File: src/rtl/tag_sysid_pkg.sv
// ============================================================================
// Module      : tag_sysid_pkg
// Description : Shared types and constants for the system-ID image checker.
// Revision    : 1.0 - initial release
// ============================================================================
`default_nettype none

package tag_sysid_pkg;

    typedef enum logic [2:0] {
        BOOT    = 3'd0,
        IDLE    = 3'd1,
        RD_ID   = 3'd2,
        RD_TS   = 3'd3,
        BACKOFF = 3'd4,
        DONE    = 3'd5,
        ERR     = 3'd6
    } state_t;

    localparam logic     SYSID_ADDR_ID  = 1'b0;
    localparam logic     SYSID_ADDR_TS  = 1'b1;
    localparam int       STALL_CNT_W    = 16;
    localparam int       BACKOFF_CYCLES = 16;
    localparam logic [1:0] MAX_RETRIES  = 2'd3;

    function automatic logic is_busy(input state_t s);
        return (s inside {BOOT, RD_ID, RD_TS, BACKOFF});
    endfunction

endpackage

`default_nettype wire

File: src/rtl/tag_sysid_stall_timer.sv
// ============================================================================
// Module      : tag_sysid_stall_timer
// Description : Clearable up-counter; expired flags the last cycle of a limit.
// Revision    : 1.0 - initial release
// ============================================================================
`default_nettype none

module tag_sysid_stall_timer
    import tag_sysid_pkg::*;
#(
    parameter int W = STALL_CNT_W
) (
    input  logic         clock,
    input  logic         reset_n,
    input  logic         clr,
    input  logic         en,
    input  logic [W-1:0] limit,
    output logic         expired
);

    logic [W-1:0] count_q;
    logic [W-1:0] count_d;

    always_comb begin
        count_d = count_q;
        if (clr) begin
            count_d = '0;
        end else if (en) begin
            count_d = count_q + {{(W-1){1'b0}}, 1'b1};
        end
    end

    // Expired during the limit-th enabled cycle, so the caller acts on that edge.
    assign expired = (count_q == (limit - {{(W-1){1'b0}}, 1'b1}));

    always_ff @(posedge clock or negedge reset_n) begin
        if (!reset_n) begin
            count_q <= '0;
        end else begin
            count_q <= count_d;
        end
    end

endmodule

`default_nettype wire

File: config.mk
export PLATFORM = asap7
export DESIGN_NAME = tag_sysid_stall_timer
export DESIGN_NICKNAME = d
export VERILOG_FILES = /design/src/rtl/tag_sysid_pkg.sv /design/src/rtl/tag_sysid_stall_timer.sv
export SDC_FILE = /design/constraint.sdc
export NUM_CORES = 1
export LEC_CHECK = 0
export ABC_AREA = 1
export BUFFER_PORTS_ARGS = -buffer_cell BUFx2_ASAP7_75t_R
export CAP_MARGIN = 40
export CORE_MARGIN = 1.5
export CORE_UTILIZATION = 50
export CORNER = WC
export CTS_CLUSTER_SIZE = 16
export DETAILED_ROUTE_END_ITERATION = 8
export PLACE_DENSITY = 0.68
export SETUP_SLACK_MARGIN = 10.0
export SLEW_MARGIN = 0
export SYNTH_ARGS = -nofsm -noshare
export SYNTH_HDL_FRONTEND = slang
export SYNTH_SLANG_ARGS = --single-unit
File: constraint.sdc
# times in ps, capacitances in fF
create_clock -name clock -period 770 [get_ports clock]
set_clock_uncertainty 10 [all_clocks]
set_input_delay 115.5 -clock clock [delete_from_list [all_inputs] [get_ports clock]]
set_output_delay 115.5 -clock clock [all_outputs]
set_load 3 [all_outputs]
==> results.py, run 1 <==
metrics = {
    "synth": {
        "ys_types": 29,
        "synth_adder_area_share": 0,
        "synth_compound_area_frac": 0.1840,
        "synth_seq_cells": 16,
        "synth_area_leaders": "DFFASRHQNx1, XOR2x2, AOI21x1",
        "synth_xor_area_frac": 0.1073,
        "synth_top_cell_by_area": "DFFASRHQNx1",
        "syn_avg_cell_area_um2": 0.1253,
        "synth_cells": 191,
        "synth_comb_area_leader": "simple AND/OR/NAND/NOR gates",
        "synth_top_cell_area_share": 0.2535,
        "yosysSeqAreaShare": 0.2535,
        "ys.warnings.count": 1,
        "synth_simple_gate_area_frac": 0.3857,
        "syn_area_um2": 23.93,
    },
    "die": {
        "start_util": 0.5169,
        "die_h_um": 9.917,
        "die_area_um2": 98.35,
        "die_x_um": 9.917,
        "rows": 25,
        "ioPinCount": 21,
        "core_area_um2": 46.29,
    },
    "final_layout": {
        "top_register": "count_q",
        "num-nets-final": 249,
        "final_common_cell": "INVx1",
        "seq_area_um2": 6.065,
        "postLayoutCellArea_um2": 27.56,
        "diodes": 0,
        "n_fill_cell": 258,
        "utilization": 0.5953,
        "reg_top3": "count_q (16)",
        "multi_input_area_um2": 16.20,
        "largest_reg_flops": 16,
        "final_cell_mix": "INVx1, BUFx2, NOR2x1",
        "drive_above_1_share": 0.3128,
        "syn_to_final_growth_pct": 15.17,
    },
    "sta": {
        "period_needed_ps": 591.5,
        "finalHoldViolCount": 0,
        "maxSlewViolCount": 0,
        "max_freq_mhz": 1691,
        "worst_slew_pin_slew_ps": 138.7,
        "rsz0062_at_grt": "false",
        "fin_crit_sh": 0.7682,
        "maxSlewHeadroom": 0.5664,
        "fin_tns_setup_ps": 0,
        "setup_viol": 0,
    },
    "global_route": {
        "grt_max_degree": 17,
        "grt_util_all_layers": 0.05276,
        "overflow": 0,
        "grt_use_m2": 0.1144,
        "grt_pass1_wl_um": 693,
        "grt_pass1_vias": 1570,
        "gr-usage-m3": 0.1087,
        "grt.busiest_layer": "M2",
        "grt_use_m4": 0.01356,
    },
    "detailed_routing": {
        "antenna_left": 0,
        "routed_wl_um": 399,
        "drt_iter0_drc": 8,
        "remaining_drc_errors": 0,
        "routedWlPerCell_um": 1.440,
        "vias": 1627,
        "drtPass1Iterations": 2,
        "via_per_inst": 5.874,
    },
    "worst_setup_path": {
        "worstSetupEndpoint": "expired",
        "crit_path_end_kind": "output port",
        "crit_required_ps": 645,
        "arrival_ps": 466,
        "timing.rr.end": "count_q[14]",
        "r2r-start": "count_q[0]",
        "critPathKind": "in -> out",
        "worst-r2r-cell-count": 8,
        "reg2reg_slack_ps": 329,
        "critPathLaunchType": "input pin",
        "worstPathMaxFanout": 8,
        "crit_start": "limit[0]",
    },
    "clock_network": {
        "cts_setup_buffers": 0,
        "cts-resized-gates": 0,
        "cts_hold_buf": 0,
        "clock_latency_ps": 63,
        "cts_tree": "done",
        "clock_path_buffers": 2,
        "clkSlewWorstSetupHoldPaths_ps": 42,
        "cts_buffers": 3,
        "cts_root_buf": "BUFx2",
        "cts.sinks": 16,
        "cts_htree_levels": 1,
    },
    "place": {
        "hpwl_um": 351.1,
        "port_buffers": 20,
        "placed_cell_area_um2": 27.34,
        "gp_congestion": 0.5535,
    },
    "power_and_ir_drop": {
        "cellLeakagePower_nw": 253.5,
        "ir_worst_vdd_mv": 0.4181,
        "powerDensity_nw_per_um2": 1491,
    },
    "outcome": {
        "outcome": "finished, final reports clean",
    },
    "hold_path": {
        "holdCritPathClass": "in -> async",
    },
    "run": {
        "cap_violations": 0,
    },
}
## power by group
| part | switching [mW] | internal, mW |
|---|---|---|
| Sequential | 0.00215 | 0.0129 |
| Combinational | 0.00891 | 0.00810 |
| Clock | 0.00565 | 0.00315 |
## Yosys cell counts, drive strengths merged
cell type,n
AND2,8
AND3,11
AO21,12
AOI21,14
AOI22,1
BUF,2
DFFASRHQN,16
INV,33
NAND2,20
NAND3,8
NOR2,26
NOR3,2
OA21,4
OAI21,10
OR2,1
OR3,4
OR4,1
OR5,1
TIEHI,1
XNOR2,5
XOR2,11
## through the flow
stage | std cells | power [mW] | hold WS [ps] | setup slack, ps
after floorplan | 206 | 0.02902 | 70.61 | 271.2
after global placement | 274 | 0.03226 | 73.66 | 184.8
after detailed placement | 274 | 0.03270 | 74.45 | 179.2
after CTS | 277 | 0.04121 | 47.05 | 175.7
after global routing | 277 | 0.04285 | 45.30 | 157.8
final | 277 | 0.04109 | 46.12 | 178.5
## per-layer routing
metal | wire length (um) | up-vias
M1 | - | 662
M2 | 148 | 880
M3 | 202 | 67
M4 | 28 | 18
M5 | 20 | 0
M6 | 0 | 0
M7 | 0 | -
## worst min path at each step
stage / depth (start not counted) / slack, ps / endpoint
after floorplan: 1 / 71 / count_q[3]
after detailed placement: 1 / 74 / count_q[3]
after global placement: 1 / 74 / count_q[3]
after global routing: 1 / 45 / count_q[2]
final: 1 / 46 / count_q[15]
after CTS: 1 / 47 / count_q[4]
## critical path: stages
cell	delay, ps
BUFx2	28
NOR2x2	29
NAND2x2	41
NOR2x2	52
NAND2x2	32
OAI21x1	21
NAND2x1	26
AOI21x1	18
NAND2x1	34
NOR3x2	25
BUFx2	40
## cell type report
class / instances / share of cell area
clock buffers: 3 / 0.007937
inverters: 33 / 0.05291
multi-input cells: 139 / 0.5878
flip-flops and latches: 16 / 0.2201
well taps: 50 / 0.05291
tie cells: 16 / 0.02540
repair buffers: 20 / 0.05291
## cells by family (layout without fill, tap and decap cells)
kind of cell	Yosys count	after routing
simple gates	82	82
compound gates	41	41
buf+inv	35	56
xor+xnor	16	16
other cells	1	16
flops	16	16
(Power assumes the default switching activity.)
==> inputs of run 2 (changes only) <==
--- a/config.mk
+++ b/config.mk
@@ -5,7 +5,7 @@
 export SDC_FILE = /design/constraint.sdc
 export NUM_CORES = 1
 export LEC_CHECK = 0
-export ABC_AREA = 1
+export ABC_AREA = 0
 export BUFFER_PORTS_ARGS = -buffer_cell BUFx2_ASAP7_75t_R
 export CAP_MARGIN = 40
 export CORE_MARGIN = 1.5
@@ -13,7 +13,7 @@
 export CORNER = WC
 export CTS_CLUSTER_SIZE = 16
 export DETAILED_ROUTE_END_ITERATION = 8
-export PLACE_DENSITY = 0.68
+export PLACE_DENSITY = 0.72
 export SETUP_SLACK_MARGIN = 10.0
 export SLEW_MARGIN = 0
 export SYNTH_ARGS = -nofsm -noshare
==> constraint.sdc (replaced) <==
# times in ps, capacitances in fF
create_clock -name clock -period 530 [get_ports clock]
set_clock_uncertainty 10 [all_clocks]
set_input_delay 79.5 -clock clock [delete_from_list [all_inputs] [get_ports clock]]
set_output_delay 79.5 -clock clock [all_outputs]
set_load 3 [all_outputs]
==> results.py, run 2 <==
metrics = {
    "detailed_routing": {
        "routed_wl_um": 377,
        "remaining_drc_errors": 0,
        "via_per_inst": 6.088,
        "antenna_left": 0,
        "vias": 1522,
        "drt_iter0_drc": 13,
        "drtPass1Iterations": 2,
        "routedWlPerCell_um": 1.508,
    },
    "worst_setup_path": {
        "worst-r2r-cell-count": 7,
        "crit_required_ps": 441,
        "worstSetupEndpoint": "expired",
        "reg2reg_slack_ps": 23,
        "timing.rr.end": "count_q[14]",
        "arrival_ps": 473,
        "r2r-start": "count_q[2]",
        "critPathLaunchType": "input pin",
        "critPathKind": "in -> out",
        "worstPathMaxFanout": 4,
        "crit_start": "limit[1]",
        "crit_path_end_kind": "output port",
    },
    "synth": {
        "synth_adder_area_share": 0,
        "syn_area_um2": 19.38,
        "synth_seq_cells": 16,
        "synth_simple_gate_area_frac": 0.3100,
        "syn_avg_cell_area_um2": 0.1384,
        "synth_top_cell_by_area": "DFFASRHQNx1",
        "synth_comb_area_leader": "simple AND/OR/NAND/NOR gates",
        "synth_cells": 140,
        "synth_xor_area_frac": 0.2325,
        "yosysMostFrequentCell": "XOR2x2",
        "synth_ff_type": "DFFASRHQNx1",
        "ys_async_sr_fraction": 1.000,
        "ys_types": 31,
        "synth_area_leaders": "DFFASRHQNx1, XOR2x2, XNOR2x2",
        "yosysSeqAreaShare": 0.3130,
        "synth_compound_area_frac": 0.08277,
        "synth.top_cells.by_count": "XOR2x2, DFFASRHQNx1, INVx1, AND3x1, OR3x1",
        "synth_top_cell_area_share": 0.3130,
        "ys.warnings.count": 1,
    },
    "global_route": {
        "gr-usage-m3": 0.1191,
        "overflow": 0,
        "grt.busiest_layer": "M3",
        "grt_util_all_layers": 0.05457,
        "grt_use_m4": 0.01606,
        "grt_pass1_vias": 1458,
        "grt_max_degree": 17,
        "grt_pass1_wl_um": 635,
        "grt_use_m2": 0.1144,
    },
    "place": {
        "port_buffers": 20,
        "place_inst": 239,
        "hpwl_um": 306.7,
        "placed_cell_area_um2": 24.06,
        "place_ws_ps": -47.70,
        "gp_congestion": 0.5008,
    },
    "outcome": {
        "outcome": "finished, violations left",
        "violations": "setup timing",
    },
    "run": {
        "cap_violations": 0,
    },
    "sta": {
        "worst_slew_pin_slew_ps": 107.3,
        "max_freq_mhz": 1778,
        "finalHoldViolCount": 0,
        "rsz0062_at_grt": "true",
        "period_needed_ps": 562.4,
        "maxSlewHeadroom": 0.6645,
        "fin_crit_sh": 1.061,
        "maxSlewViolCount": 0,
        "fin_tns_setup_ps": -32.40,
        "setup_viol": 1,
        "setup_slack_ps": -32.40,
        "holdWs_ps": 7.265,
    },
    "power_and_ir_drop": {
        "total_power_uw": 49.13,
        "cellLeakagePower_nw": 286.2,
        "ir_worst_vdd_mv": 0.8611,
        "powerDensity_nw_per_um2": 1922,
    },
    "clock_network": {
        "clock_path_buffers": 2,
        "cts.sinks": 16,
        "cts_root_buf": "BUFx2",
        "cts_buffers": 3,
        "clock_latency_ps": 65,
        "clkSlewWorstSetupHoldPaths_ps": 45,
        "cts_htree_levels": 1,
        "cts_tree": "done",
    },
    "hold_path": {
        "holdCritPathClass": "in -> async",
    },
    "die": {
        "core_area_um2": 36.89,
        "die_area_um2": 85.10,
        "rows": 22,
        "die_h_um": 9.225,
        "die_x_um": 9.225,
        "start_util": 0.5253,
        "ioPinCount": 21,
    },
    "final_layout": {
        "largest_reg_flops": 16,
        "reg_top3": "count_q (16)",
        "postLayoutCellArea_um2": 25.56,
        "drive_above_1_share": 0.5097,
        "syn_to_final_growth_pct": 31.90,
        "utilization": 0.6929,
        "fin_cells": 250,
        "final_cell_mix": "BUFx2, XOR2x2, DFFASRHQNx1, TIEHIx1, INVx1",
        "top_register": "count_q",
        "diodes": 0,
        "num-nets-final": 227,
        "final_common_cell": "BUFx2",
    },
}
==> run 2: per-layer routing <==
metal  up-vias  wire length, um
M5           0                8
M3          76              201
M1         601                -
M4          10               26
M2         835              141
M6           0                0
M7           -                0
==> run 2: where the power goes <==
part | leakage, nW | internal [mW] | switching, mW
Combinational | 251 | 0.00797 | 0.00644
Clock | 6.13 | 0.00949 | 0.00889
Sequential | 29.2 | 0.0158 | 0.000260
==> run 2: worst min path at each step <==
stage / from / end / cells past startpoint
2_1_floorplan: reset_n / count_q[0] / 0
3_3_place_gp: clr / count_q[11] / 2
3_5_place_dp: clr / count_q[11] / 2
4_1_cts: reset_n / count_q[13] / 1
5_1_grt: reset_n / count_q[13] / 1
6_report: reset_n / count_q[13] / 1
==> run 2: critical path, cell delays in order <==
cell and delay, ps:
BUFx12f 19, OR4x1 74, OR5x1 85, OR3x1 50, XNOR2x2 44, AND4x1 41, AND4x2 51, BUFx6f 28
==> run 2: repair_timing <==
item,CTS,global route
setup buffers,3,4
hold buffers,0,0
endpoints found under the setup margin,1,2
resized for setup,13,5
pin swaps,7,9
hold endpoints to repair,0,0
==> run 2: area by class of cell <==
| cell class | instances | area [um^2] |
|---|---|---|
| Clock buffer | 4 | 0.3937 |
| Tie cell | 16 | 0.6998 |
| Inverter | 12 | 0.5249 |
| Fill cell | 206 | 11.33 |
| Multi-Input combinational cell | 105 | 12.12 |
| Timing Repair Buffer | 53 | 4.476 |
| Sequential cell | 16 | 6.065 |
| Tap cell | 44 | 1.283 |
==> run 2: cell families after synthesis <==
logic type                count (synthesis)
AOI/OAI and AO/OA                        15
xor gates and xnor gates                 28
DFF                                      16
buffers and inverters                    18
other                                     1
and+or+nand+nor                          62
==> inputs of run 3 (changes only) <==
--- a/config.mk
+++ b/config.mk
@@ -6,14 +6,14 @@
 export NUM_CORES = 1
 export LEC_CHECK = 0
 export ABC_AREA = 0
-export BUFFER_PORTS_ARGS = -buffer_cell BUFx2_ASAP7_75t_R
 export CAP_MARGIN = 40
 export CORE_MARGIN = 1.5
 export CORE_UTILIZATION = 50
 export CORNER = WC
 export CTS_CLUSTER_SIZE = 16
 export DETAILED_ROUTE_END_ITERATION = 8
-export PLACE_DENSITY = 0.72
+export DONT_BUFFER_PORTS = 1
+export PLACE_DENSITY = 0.67
 export SETUP_SLACK_MARGIN = 10.0
 export SLEW_MARGIN = 0
 export SYNTH_ARGS = -nofsm -noshare
==> results.py, run 3 (synthesis results as in run 2) <==
metrics = {
    "sta": {
        "maxSlewHeadroom": 0.6588,
        "maxSlewViolCount": 0,
        "setup_viol": 1,
        "worst_slew_pin_slew_ps": 109.2,
        "fin_tns_setup_ps": -0.9146,
        "finalHoldViolCount": 0,
        "holdWs_ps": 5.961,
        "max_freq_mhz": 1884,
        "setup_slack_ps": -0.9146,
        "period_needed_ps": 530.9,
        "fin_crit_sh": 1.002,
        "rsz0062_at_grt": "true",
    },
    "place": {
        "gp_congestion": 0.4899,
        "placed_cell_area_um2": 21.56,
        "place_ws_ps": -1.324,
        "hpwl_um": 280.6,
        "port_buffers": 0,
    },
    "power_and_ir_drop": {
        "cellLeakagePower_nw": 231.9,
        "total_power_uw": 44.21,
        "powerDensity_nw_per_um2": 1965,
        "ir_worst_vdd_mv": 0.7220,
    },
    "global_route": {
        "grt_use_m2": 0.1052,
        "grt_use_m4": 0.02787,
        "grt_pass1_wl_um": 568,
        "grt.busiest_layer": "M2",
        "grt_pass1_vias": 1257,
        "gr-usage-m3": 0.09338,
        "overflow": 0,
        "grt_util_all_layers": 0.05120,
        "grt_max_degree": 17,
    },
    "detailed_routing": {
        "antenna_left": 0,
        "drt_iter0_drc": 37,
        "remaining_drc_errors": 0,
        "vias": 1370,
        "routedWlPerCell_um": 1.611,
        "routed_wl_um": 348,
        "via_per_inst": 6.343,
        "drtPass1Iterations": 3,
    },
    "worst_setup_path": {
        "cp_num_buf_inv": 2,
        "path_delay_family": "simple AND/OR/NAND/NOR gates",
        "crit_chain": "OR4x1 > BUFx2 > OR5x1 > AO32x1 > INVx1 > AND4x1 > AND4x2",
        "critical_path.max_stage_delay_ps": 73,
        "critPathLaunchType": "input pin",
        "worstPathMaxFanout": 5,
        "critPathKind": "in -> out",
        "arrival_ps": 441,
        "crit_path_end_kind": "output port",
        "critPathSlowestCell": "OR5x1",
        "crit_required_ps": 441,
    },
    "die": {
        "start_util": 0.5253,
        "die_area_um2": 85.10,
        "die_h_um": 9.225,
        "ioPinCount": 21,
        "die_x_um": 9.225,
        "core_area_um2": 36.89,
        "rows": 22,
    },
    "final_layout": {
        "top_register": "count_q",
        "largest_reg_flops": 16,
        "final_common_cell": "BUFx2",
        "final_cell_mix": "BUFx2, XOR2x2, DFFASRHQNx1, TIEHIx1, INVx1",
        "diodes": 0,
        "postLayoutCellArea_um2": 22.50,
        "num-nets-final": 193,
        "reg_top3": "count_q (16)",
        "drive_above_1_share": 0.4128,
        "syn_to_final_growth_pct": 16.10,
    },
    "clock_network": {
        "clock_path_buffers": 2,
        "clock_latency_ps": 66,
        "cts_buffers": 3,
        "clkSlewWorstSetupHoldPaths_ps": 46,
        "cts.sinks": 16,
        "cts_root_buf": "BUFx2",
        "cts_htree_levels": 1,
        "cts_tree": "done",
    },
    "outcome": {
        "violations": "setup timing",
        "outcome": "finished, violations left",
    },
    "hold_path": {
        "holdCritPathClass": "in -> async",
    },
    "run": {
        "cap_violations": 0,
    },
}
-- run 3: changes by cell type in the layout (fill, tap and decap cells not counted), sizes merged --
cell | before | now
BUF | 57 | 23
-- run 3: worst paths after layout --
path / to / slack [ps] / depth (start not counted) / from
max in group asynchronous: count_q[14] / 470 / 1 / reset_n
hold / removal: count_q[5] / 6 / 1 / reset_n
setup reg to reg: count_q[14] / 4 / 7 / count_q[2]
hold reg to reg: count_q[13] / 106 / 2 / count_q[13]
setup / recovery: expired / -0.9 / 7 / limit[0]
min in group clock: count_q[11] / 10 / 2 / clr
-- run 3: repair_timing --
item,in CTS,in global routing
setup buffers,4,1
hold buffers,2,0
gates resized for setup,2,0
pin swaps,4,0
setup endpoints to repair,1,2
hold endpoints to repair,17,0
-- run 3: worst register-to-register path: stages, from the launching register on --
cell and delay [ps]:
DFFASRHQNx1 109, BUFx2 48, OR4x1 69, OR5x1 86, OR3x1 59, OR2x2 44
XOR2x2 52, AND2x4 27
-- run 3: through the flow --
stage,std cells,utilization
3_5_place_dp,205,0.5846
4_1_cts,215,0.6079
5_1_grt,216,0.6099
2_1_floorplan,155,-
6_report,216,0.6099
3_3_place_gp,205,0.5846
-- run 3: power breakdown --
| group | switching, mW | internal, mW | total, mW |
|---|---|---|---|
| Combinational | 0.00449 | 0.00503 | 0.00971 |
| Clock | 0.00901 | 0.00949 | 0.0185 |
| Sequential | 0.000162 | 0.0158 | 0.0160 |
| Total | 0.0137 | 0.0303 | 0.0442 |
-- run 3: final cells by class --
cell class	instances	area [um^2]
Fill cell	215	14.39
Multi-Input combinational cell	105	12.12
Sequential cell	16	6.065
Timing Repair Buffer	19	1.414
Tap cell	44	1.283
Tie cell	16	0.6998
Inverter	12	0.5249
Clock buffer	4	0.3937
-- run 3: routing by layer --
layer | up-vias | wire (um)
M1 | 533 | -
M2 | 755 | 129
M3 | 68 | 157
M4 | 14 | 41
M5 | 0 | 19
M6 | 0 | 0
M7 | - | 0
